--- config.mk ---
export PLATFORM = asap7
export DESIGN_NAME = coord_stream_reader
export DESIGN_NICKNAME = d
export VERILOG_FILES = /design/src/rtl/coord_stream_reader.sv
export SDC_FILE = /design/constraint.sdc
export NUM_CORES = 1
export LEC_CHECK = 0
export ABC_CLOCK_PERIOD_IN_PS = 920
export BUFFER_PORTS_ARGS = -buffer_cell BUFx2_ASAP7_75t_R
export CORE_MARGIN = 1
export CORE_UTILIZATION = 56
export CORNER = TC
export CTS_CLUSTER_SIZE = 30
export DETAILED_ROUTE_END_ITERATION = 7
export PLACE_DENSITY = 0.88
export SYNTH_ARGS = -nofsm -noshare
export SYNTH_HDL_FRONTEND = slang
export SYNTH_SLANG_ARGS = --single-unit
--- constraint.sdc ---
# times in ps, capacitances in fF
create_clock -name clk -period 920 [get_ports clk]
set_input_delay 184 -clock clk [delete_from_list [all_inputs] [get_ports clk]]
set_output_delay 184 -clock clk [all_outputs]
set_load 2 [all_outputs]
--- src/rtl/coord_stream_reader.sv ---
// coord_stream_reader: sweeps the shared X/Y coordinate memory read port over
// entries 0..arr_size-1. Each on-screen (x, y) pair is presented as a
// valid/ready point stream. Off-screen pairs are dropped and counted.
//
// Ports:
//   clk, reset         system clock, synchronous active-high reset
//   start, arr_size    begin a sweep of arr_size entries (honoured only when idle)
//   rd_addr            read address shared by the X and Y memories
//   x_rd_data/y_rd_data memory read data, valid one cycle after rd_addr
//   pt_valid/pt_ready  point stream handshake; pt_x/pt_y carry the point
//   busy, done         sweep in progress / one-cycle completion pulse
//   drop_cnt           clipped points in the current or last sweep
module coord_stream_reader #(
  parameter int unsigned ADDR_W   = 8,
  parameter int unsigned DATA_W   = 32,
  parameter int unsigned SCREEN_W = 640,
  parameter int unsigned SCREEN_H = 480
) (
  input  logic              clk,
  input  logic              reset,
  input  logic              start,
  input  logic [7:0]        arr_size,
  output logic [ADDR_W-1:0] rd_addr,
  input  logic [DATA_W-1:0] x_rd_data,
  input  logic [DATA_W-1:0] y_rd_data,
  output logic              pt_valid,
  input  logic              pt_ready,
  output logic [9:0]        pt_x,
  output logic [8:0]        pt_y,
  output logic              busy,
  output logic              done,
  output logic [7:0]        drop_cnt
);

  typedef enum logic [2:0] {IDLE, READ, LATCH, OUT, DONE} state_t;

  state_t            state, state_n;
  logic [7:0]        idx, idx_n;
  logic [7:0]        size_q, size_n;
  logic [ADDR_W-1:0] rd_addr_n;
  logic              pt_valid_n, busy_n, done_n;
  logic [9:0]        pt_x_n;
  logic [8:0]        pt_y_n;
  logic [7:0]        drop_n;
  logic              advance;
  logic              x_ok, y_ok;

  // Signed range check: a clear sign bit plus an unsigned upper bound.
  assign x_ok = !x_rd_data[DATA_W-1] && (x_rd_data < DATA_W'(SCREEN_W));
  assign y_ok = !y_rd_data[DATA_W-1] && (y_rd_data < DATA_W'(SCREEN_H));

  // State and registered outputs.
  always_ff @(posedge clk) begin
    if (reset) begin
      state    <= IDLE;
      idx      <= '0;
      size_q   <= '0;
      rd_addr  <= '0;
      pt_valid <= 1'b0;
      pt_x     <= '0;
      pt_y     <= '0;
      busy     <= 1'b0;
      done     <= 1'b0;
      drop_cnt <= '0;
    end else begin
      state    <= state_n;
      idx      <= idx_n;
      size_q   <= size_n;
      rd_addr  <= rd_addr_n;
      pt_valid <= pt_valid_n;
      pt_x     <= pt_x_n;
      pt_y     <= pt_y_n;
      busy     <= busy_n;
      done     <= done_n;
      drop_cnt <= drop_n;
    end
  end

  // Next-state and next-output logic.
  always_comb begin
    state_n    = state;
    idx_n      = idx;
    size_n     = size_q;
    rd_addr_n  = rd_addr;
    pt_valid_n = pt_valid;
    pt_x_n     = pt_x;
    pt_y_n     = pt_y;
    busy_n     = busy;
    done_n     = 1'b0;
    drop_n     = drop_cnt;
    advance    = 1'b0;

    case (state)
      IDLE: begin
        if (start) begin
          size_n = arr_size;
          idx_n  = '0;
          drop_n = '0;
          busy_n = 1'b1;
          if (arr_size == 8'd0) begin
            state_n = DONE;
            done_n  = 1'b1;
          end else begin
            state_n   = READ;
            rd_addr_n = '0;
          end
        end
      end
      READ: state_n = LATCH;
      LATCH: begin
        if (x_ok && y_ok) begin
          pt_x_n     = x_rd_data[9:0];
          pt_y_n     = y_rd_data[8:0];
          pt_valid_n = 1'b1;
          state_n    = OUT;
        end else begin
          if (drop_cnt != 8'hFF) drop_n = drop_cnt + 8'd1;
          advance = 1'b1;
        end
      end
      OUT: begin
        if (pt_ready) begin
          pt_valid_n = 1'b0;
          advance    = 1'b1;
        end
      end
      DONE: begin
        busy_n  = 1'b0;
        state_n = IDLE;
      end
      default: state_n = IDLE;
    endcase

    // Step to the next entry or finish; idx never passes size_q-1.
    if (advance) begin
      if (idx == size_q - 8'd1) begin
        state_n = DONE;
        done_n  = 1'b1;
      end else begin
        idx_n     = idx + 8'd1;
        rd_addr_n = ADDR_W'(idx + 8'd1);
        state_n   = READ;
      end
    end
  end

endmodule

==> metrics, run 1 <==
die area=between 100 and 150 µm²; Net Sw Frac=between 20 and 30%; Resize count post-CTS=0; die height=10.7 µm; syn nets=413; Area Overhead vs Synth=23.2%; run status=finished, final reports clean; Final setup viols=0; Synth top cells by count=57 x DFFHQNx1, 55 x INVx1, 32 x OA211x2; Pwr Density=between 3000 and 4000 nW/µm²; final slew viol count=0; Post-CTS Setup Inserts=0; synthesized cell area=roughly 43 µm²; Pleak=about 0.049 µW; final period utilization=47.7%; Hold Buf Count CTS=0; vias in the first global route=between 3000 and 4000; Final ANT Viol Nets=0; first-pass GRT wire length=about 1.4 mm; TritonCTS Buffers=9; CTS tree=done; Avg Cell Area, Syn=between 0.1 and 0.15 µm²; die width=between 10 and 15 µm; Max Cap Viol=0; initial core utilization=a little under three fifths; sequential share of power=50.2%; routed length on M2=314 µm; internal power=between 100 and 150 µW; fraction of layout cells with a size suffix above 1=45.9%; RSZ-0062 raised after global routing=no; latest clock arrival within the worst-skew pair=~61 ps; Crit path top cell by count=OR4x1; largest net degree at the start of global routing=roughly 40; Critical Path Max Stage Delay=91 ps; register bit total from synthesis=57; global placer's final weighted congestion=roughly 0.57; post-synthesis instance total=337; critical path peak fanout=39; average wire per standard cell=1.72 µm; Rel. slew slack=29.0%; dominant synthesized flop cell=DFFHQNx1; M3 wire length=386 µm; Final HPWL DP=roughly 690 µm; CP Launch Type=input port; Seq/Total Area, Yosys=between 30% and 40%; Layout Utilization=70.3%; DRC errors left=0; clock share of power=between 20% and 30%; Worst Path Buf+Inv=1; asr flop ratio synth=0%; M4 wire length=about 110 µm; final hold viol count=0; Peak VDD IR=0.770 mV; Hold Path Class=reg -> reg; CTS max path bufs=2; required time worst endpoint=965 ps; slowest CP cell=OR3x2; top cells by area, synth=DFFHQNx1 39%, OA211x2 8.7%, NAND2x1 6.1%; DRT iter0 DRCs=~150; Via-to-Cell Ratio=~6.7; post-synth cell types=34; fin crit period=439 ps; PortBufs=~110; Core ar.=75.1 µm²; H-tree depth=3; Setup crit end kind=register; Multi-input gate area=~22 µm²; Vias=3425; setup_tns=0 ps; Fmax achieved=between 2000 and 2500 MHz; Yosys top cell area share=38.8%; Comb power frac=a little over a fifth; # diodes=0; Ports=between 100 and 150; CTS root buffer=BUFx2; GRT overflow=0; std cell rows=32; CP delay by family, top=simple AND/OR/NAND/NOR gates; final WL=~880 µm; All-Layer GR Usage=9.21%; CTS sink cnt=57; clock transition at the registers of the reported paths=about 29 ps; Yosys top cell by area=DFFHQNx1; Synth Warn #=1; switching pwr=46.5 µW; Filler Cell Count=about 410; Setup Skew=approximately 5.4 ps; most numerous cell in the Yosys netlist=DFFHQNx1; Worst Path Arrival=around 480 ps; Crit Path Class=in -> reg; CP Cell Sequence=BUFx2 -> OR4x1 -> OR5x1 -> OR4x1 -> OR3x2 -> NAND2x1 -> OA211x2; nets=522; drt first pass iters=3; actual slew at the worst max-slew pin=about 230 ps; FF+latch area=~17 µm²
power by group through the flow:
stage	Combinational (µW)	Sequential (µW)	Clock [µW]
after global routing	36.0	80.7	48.6
after floorplan	28.6	82.9	0
after detailed placement	34.4	83.7	0
final	34.3	80.5	45.5
after CTS	34.5	80.5	45.6
after global placement	33.9	83.6	0
flip-flops by register name (all words and copies together) (netlist names):
name      count
busy          1
done          1
drop_cnt      8
idx           8
pt_valid      1
pt_x         10
pt_y          9
rd_addr       8
size_q        8
state         3
worst min-delay path, stage by stage (launching register included):
cell and delay [ps]:
DFFHQNx1 54, OR3x1 17, NAND2x1 7
final cells by class:
cell class / instances / area share [%]
tap: 64 / 3.53
inverter: 55 / 4.56
multi-input combinational: 210 / 42.5
sequential: 57 / 31.5
clock buffer: 12 / 2.07
clock inverter: 2 / 0.276
timing repair buffer: 113 / 15.6
cell usage in the layout (no fill, tap or decap):
cell type / count
INVx1: 55
AND4x1: 1
BUFx4f: 2
AND2x2: 9
AO32x1: 4
AO221x1: 1
DFFHQNx1: 57
OR2x2: 10
OA211x2: 32
AND4x2: 1
NOR3x1: 5
XNOR2x2: 10
OR3x2: 1
INVx3: 2
NAND2x1: 30
OR4x1: 17
AOI211x1: 3
OA21x2: 7
AOI21x1: 3
NOR2x1: 9
AO22x1: 1
OR2x4: 1
AO21x1: 10
NAND2x2: 1
OAI21x1: 7
BUFx10: 1
AO211x2: 1
OR3x1: 15
XOR2x2: 4
BUFx2: 122
AO21x2: 2
AND3x1: 15
AND5x1: 3
OR5x1: 7
worst paths after layout:
path	from	endpoint	slack, ps	depth (start not counted)
max	x_rd_data[24]	pt_y[2]	481	7
min	rd_addr[1]	rd_addr[1]	61	2
max reg2reg	size_q[2]	idx[1]	572	7
min reg2reg	rd_addr[1]	rd_addr[1]	61	2
metrics by stage:
stage | hold WS, ps | total power, µW | setup slack (ps) | std cells | cell area [µm²]
after CTS | 61.5 | 161 | 487 | 513 | 52.8
after floorplan | 59.5 | 112 | 457 | 337 | 42.8
after detailed placement | 61.8 | 118 | 420 | 499 | 51.6
final | 61.2 | 160 | 481 | 513 | 52.8
after global placement | 61.9 | 118 | 425 | 499 | 51.6
after global routing | 64.5 | 165 | 480 | 513 | 52.8
routing by layer:
metal	up-vias	GRT usage (%)	part of all wire [%]
M3	227	17.3	44
M7	-	0	0
M4	89	3.77	12
M5	0	4.44	8.6
M2	1727	19.9	36
M6	0	0	0
M1	1382	-	-
cells by family (layout without fill, tap and decap cells):
group | Yosys count | after routing | share of synthesized area (%)
xor+xnor | 14 | 14 | 5.24
simple gates | 125 | 125 | 28.0
flops | 57 | 57 | 38.8
buf+inv | 70 | 182 | 8.85
compound gates | 71 | 71 | 19.1
Power figures use the tool's default switching activity.
==> inputs of run 2 (changes only) <==
- ABC_CLOCK_PERIOD_IN_PS: 920 -> 420
- CORE_UTILIZATION: 56 -> 52
- PLACE_DENSITY: 0.88 -> 0.83
- clock period: 920 -> 420 ps (I/O delays scaled with it)
==> metrics, run 2 (synthesis gave the netlist of run 1 again) <==
run status=finished, final reports clean; # diodes=0 (unchanged); std cell rows=33 (+3.1%); largest net degree at the start of global routing=27 (-34%); latest clock arrival within the worst-skew pair=62 ps (about the same); clock transition at the registers of the reported paths=34 ps (+5 ps); non-filler cells, final=522 (+1.8%); Crit Path Class=reg -> reg; Fmax achieved=2890 MHz; CTS root buffer=BUFx2; GRT overflow=0 (unchanged); average wire per standard cell=1.67 µm (-2.9%); Setup Skew=6.25 ps (+0.823 ps); Layout Utilization=67.2% (-3.1 points); Ports=114 (unchanged); required time worst endpoint=477 ps (-488 ps); Hold Buf Count CTS=0 (unchanged); die area=123 µm² (+6.2%); Crit path top cell by count=AND3x1; slowest CP cell=DFFHQNx1; final setup margin=73.9 ps (-407 ps); critical path peak fanout=10 (-74%); fin crit period=346 ps; H-tree depth=3 (unchanged); dpl cells=506 (+1.4%); final period utilization=between 80 and 90%; Post-CTS Setup Inserts=0 (unchanged); final hold viol count=0 (unchanged); Max Cap Viol=0 (unchanged); Via-to-Cell Ratio=6.51 (-2.5%); TritonCTS Buffers=9 (unchanged); DRT iter0 DRCs=97 (-36%); Setup crit end kind=register; Area Overhead vs Synth=26.0%; CTS tree=done; Rel. slew slack=49.6% (+21 points); final slew viol count=0 (unchanged); Critical Path Max Stage Delay=74 ps (-17 ps); CP Cell Sequence=AND3x1 -> OA211x2 -> OR5x1 -> AO211x2 -> OA21x2 -> BUFx3 -> AND3x1 -> AO21x1; pre-CTS setup slack=32.1 ps (-388 ps); die height=11.1 µm (+3.1%); first-pass GRT wire length=1.40 mm (+1.1%); global placer's final weighted congestion=0.540 (-4.5%); max reg flops=10 (unchanged); Final HPWL DP=689 µm (+0.17%); Final setup viols=0 (unchanged); actual slew at the worst max-slew pin=161 ps (-66.0 ps); fraction of layout cells with a size suffix above 1=46.7% (+0.83 points); Hold Path Class=in -> reg; final WL=872 µm (-1.2%); CTS max path bufs=2 (unchanged); flop2flop setup slack=74 ps (-498 ps); Final ANT Viol Nets=0 (unchanged); Worst Path Arrival=403 ps (-81 ps); Pleak=0.0507 µW (+4.1%); most frequent cells in the layout=122 x BUFx2, 57 x DFFHQNx1, 55 x INVx1, 32 x OA211x2, 30 x NAND2x1; CTS sink cnt=57 (unchanged); CP delay by family, top=compound AO/OA/AOI/OAI gates; Top reg by flops=pt_x; setup_tns=0 ps (unchanged); vias in the first global route=3371 (+0.75%); Worst Path Buf+Inv=1 (unchanged); PortBufs=113 (unchanged); Vias=3397 (-0.82%); RSZ-0062 raised after global routing=no; CP Launch Type=register; Resize count post-CTS=0 (unchanged); DRC errors left=0 (unchanged); Pwr Density=7240 nW/µm² (+140%); leading cell type in the layout, fill and taps excluded=BUFx2; Largest regs=pt_x x10, pt_y x9; initial core utilization=53.3% (-3.7 points); Peak VDD IR=1.87 mV (+140%); die width=11.1 µm (+3.1%); Filler Cell Count=432 (+6.4%); All-Layer GR Usage=8.66% (-0.55 points); nets=527 (+0.96%); Core ar.=80.4 µm² (+7.0%); drt first pass iters=3 (unchanged)
[run 2: cell count changes in the layout (fill, tap and decap cells not counted), sizes merged]
| cell | change |
|---|---|
| BUF | +7 |
[run 2: worst register-to-register path, delay by kind of cell (launching register included)]
family	cells	stage delay (ps)
buf+inv	1	34
compound gates	4	126
simple gates	3	109
flops	1	74
[run 2: final timing paths]
check                end          from  cells after the start
max           rd_addr[7]     size_q[2]                      8
min              pt_x[2]  x_rd_data[2]                      2
max reg2reg   rd_addr[7]     size_q[2]                      8
min reg2reg  drop_cnt[6]   drop_cnt[6]                      1
[run 2: layout make-up]
type	instances	area, µm²	area share [%]
Clock inverter	2	0.146	0.270
Inverter	55	2.41	4.46
Tap cell	66	1.92	3.56
Multi-Input combinational cell	210	22.4	41.5
Timing Repair Buffer	118	8.73	16.2
Sequential cell	57	16.6	30.8
Clock buffer	14	1.74	3.21
[run 2: through the flow]
stage / total power, µW / instance area [µm²] / hold WS [ps]
floorplan: 244 / 42.8 / 59.5
global placement: 259 / 52.1 / 62.2
detailed placement: 260 / 52.1 / 61.8
CTS: 391 / 54.0 / 47.4
global route: 401 / 54.0 / 43.1
finish: 391 / 54.0 / 48.5
[run 2: per-layer routing]
| metal | vias up | track usage [%] | wire (µm) |
|---|---|---|---|
| M7 | - | 0 | 0 |
| M5 | 0 | 4.16 | 66 |
| M1 | 1394 | - | - |
| M3 | 204 | 16.0 | 373 |
| M6 | 0 | 0 | 0 |
| M4 | 71 | 2.73 | 91 |
| M2 | 1728 | 19.8 | 340 |
[run 2: where the power goes]
| part | switching [µW] | internal [µW] |
|---|---|---|
| clock | 61.9 | 75.2 |
| combinational | 36.8 | 40.5 |
| sequential | 7.89 | 168 |
==> inputs of run 3 (changes only) <==
- ABC_CLOCK_PERIOD_IN_PS: 420 -> 290
- CORE_UTILIZATION: 52 -> 47
- PLACE_DENSITY: 0.83 -> 0.8
- clock period: 420 -> 290 ps (I/O delays scaled with it)
==> metrics, run 3 (synthesis gave the netlist of run 1 again) <==
Largest regs=pt_x x10, pt_y x9; Final ANT Viol Nets=0 (unchanged); Comb power frac=23.4% (+3.6 points); RSZ-0062 raised after global routing=yes; Fmax achieved=3100 MHz (+7.4%); Pwr Density=10400 nW/µm² (+44%); run status=finished with violations; nets=564 (+7.0%); final WL=967 µm (+11%); switching pwr=173 µW (+62%); GRT overflow=0 (unchanged); final slew viol count=0 (unchanged); DRC errors left=0 (unchanged); Top reg by flops=pt_x; fin crit period=322 ps (-23.7 ps); CP delay by family, top=simple AND/OR/NAND/NOR gates; Max Cap Viol=0 (unchanged); actual slew at the worst max-slew pin=116 ps (-45.7 ps); Ports=114 (unchanged); failing checks=negative setup slack; final period utilization=111% (+29 points); latest clock arrival within the worst-skew pair=64 ps (+2 ps); Area Overhead vs Synth=35.4%; total power=603 µW (+54%); critical path peak fanout=6 (-4); internal power=430 µW (+51%); Setup Skew=6.40 ps (+0.152 ps); most frequent cells in the layout=122 x BUFx2, 57 x DFFHQNx1, 55 x INVx1, 36 x BUFx3, 32 x OA211x2; Hold Path Class=in -> reg; CTS max path bufs=2 (unchanged); die height=11.5 µm (+4.2%); clock share of power=35.0% (about the same); average wire per standard cell=1.72 µm (+2.8%); PortBufs=113 (unchanged); DRT iter0 DRCs=87 (-10%); vias in the first global route=3544 (+5.1%); fraction of layout cells with a size suffix above 1=50.9% (+4.2 points); Pleak=0.0579 µW (+14%); All-Layer GR Usage=8.90% (+0.23 points); Setup crit end kind=register; TritonCTS Buffers=9 (unchanged); required time worst endpoint=340 ps (-137 ps); leading cell type in the layout, fill and taps excluded=BUFx2; Worst Path Arrival=372 ps (-31 ps); Peak VDD IR=3.51 mV (+88%); max reg flops=10 (unchanged); slowest CP cell=DFFHQNx1; CTS tree=done; drt first pass iters=3 (unchanged); final hold viol count=0 (unchanged); Hold Buf Count CTS=0 (unchanged); initial core utilization=47.7% (-5.6 points); Final HPWL DP=769 µm (+12%); CP Cell Sequence=XNOR2x2 -> OA211x2 -> OR5x1 -> AO211x2 -> OA21x2 -> OR4x1 -> NAND2x2; # diodes=0 (unchanged); die width=11.5 µm (+4.2%); Filler Cell Count=497 (+15%); Critical Path Max Stage Delay=69 ps (-5 ps); CTS root buffer=BUFx2; clock transition at the registers of the reported paths=37 ps (+3 ps); final setup margin=-32.3 ps (-106 ps); global placer's final weighted congestion=0.545 (+1.0%); sequential share of power=41.6% (-3.5 points); first-pass GRT wire length=1.55 mm (+11%); H-tree depth=3 (unchanged); die area=133 µm² (+8.7%); Vias=3600 (+6.0%); Net Sw Frac=28.7% (+1.4 points); std cell rows=35 (+6.1%); pre-CTS setup slack=-50.5 ps (-82.6 ps); Rel. slew slack=63.9% (+14 points); Crit Path Class=reg -> reg; CTS sink cnt=57 (unchanged); Worst Path Buf+Inv=0 (-1); Core ar.=89.8 µm² (+12%); CP Launch Type=register; largest net degree at the start of global routing=21 (-22%); Final setup viols=16 (+16); Via-to-Cell Ratio=6.39 (-1.7%)
-- run 3: cell types whose count changed in the layout (fill, tap and decap cells not counted) --
cell / previous run / this run
AND3x1: 15 / 14
AND3x2: 0 / 1
BUFx10: 2 / 0
BUFx24: 1 / 2
BUFx3: 4 / 36
BUFx4f: 2 / 0
BUFx6f: 1 / 6
CKINVDCx5p33: 0 / 1
INVx5: 0 / 1
INVx6: 0 / 1
-- run 3: path summary, 6_finish.rpt --
path,from,endpoint,depth (start not counted),slack [ps]
worst max register to register,idx[4],idx[1],7,-32
worst max-delay path,idx[4],idx[1],7,-32
worst min-delay path,y_rd_data[3],pt_y[3],2,18
worst min register to register,drop_cnt[6],drop_cnt[6],1,62
-- run 3: metrics by stage --
step / setup TNS (ps) / utilization, % / instance area, µm² / hold WS [ps] / instances
after global placement: -1580 / 61.5 / 55.2 / 63.4 / 541
after detailed placement: -1757 / 61.5 / 55.2 / 63.4 / 541
after global routing: -552 / 64.6 / 58.0 / 10.4 / 563
final: -459 / 64.6 / 58.0 / 18.3 / 563
after floorplan: -454 / - / 43.1 / 59.5 / 337
after CTS: -446 / 64.0 / 57.5 / 15.8 / 558
-- run 3: repair_timing --
action                     CTS  global route
gates cloned                 1             0
setup buffers                1             5
pin swaps                   10             7
setup endpoints to repair   18            18
gates resized for setup      0             3
-- run 3: cell type report --
cell class              instances  area [µm²]  share of cell area, %
clock buffers                  11        1.53                   2.64
clock inverters                 5       0.685                   1.18
inverters                      55        2.41                   4.15
multi-input cells             210        22.4                   38.7
flip-flops and latches         57        16.6                   28.7
well taps                      70        2.04                   3.52
repair buffers                155        12.3                   21.1
-- run 3: power groups by stage --
| stage | registers (µW) | logic (µW) | clock network, µW |
|---|---|---|---|
| detailed placement | 262 | 134 | 0 |
| global placement | 261 | 132 | 0 |
| floorplan | 263 | 91.2 | 0 |
| finish | 251 | 141 | 211 |
| global route | 251 | 147 | 221 |
| CTS | 251 | 136 | 212 |
-- run 3: layer usage --
metal  vias to the layer above  share of wire, %  track usage (%)  wire length (µm)
M2                        1801                36             18.5               349
M3                         236                46             17.0               443
M5                           0               9.6             5.51                93
M7                           -                 0                0                 0
M4                          95               8.3             2.85                80
M6                           0                 0                0                 0
M1                        1468                 -                -                 -
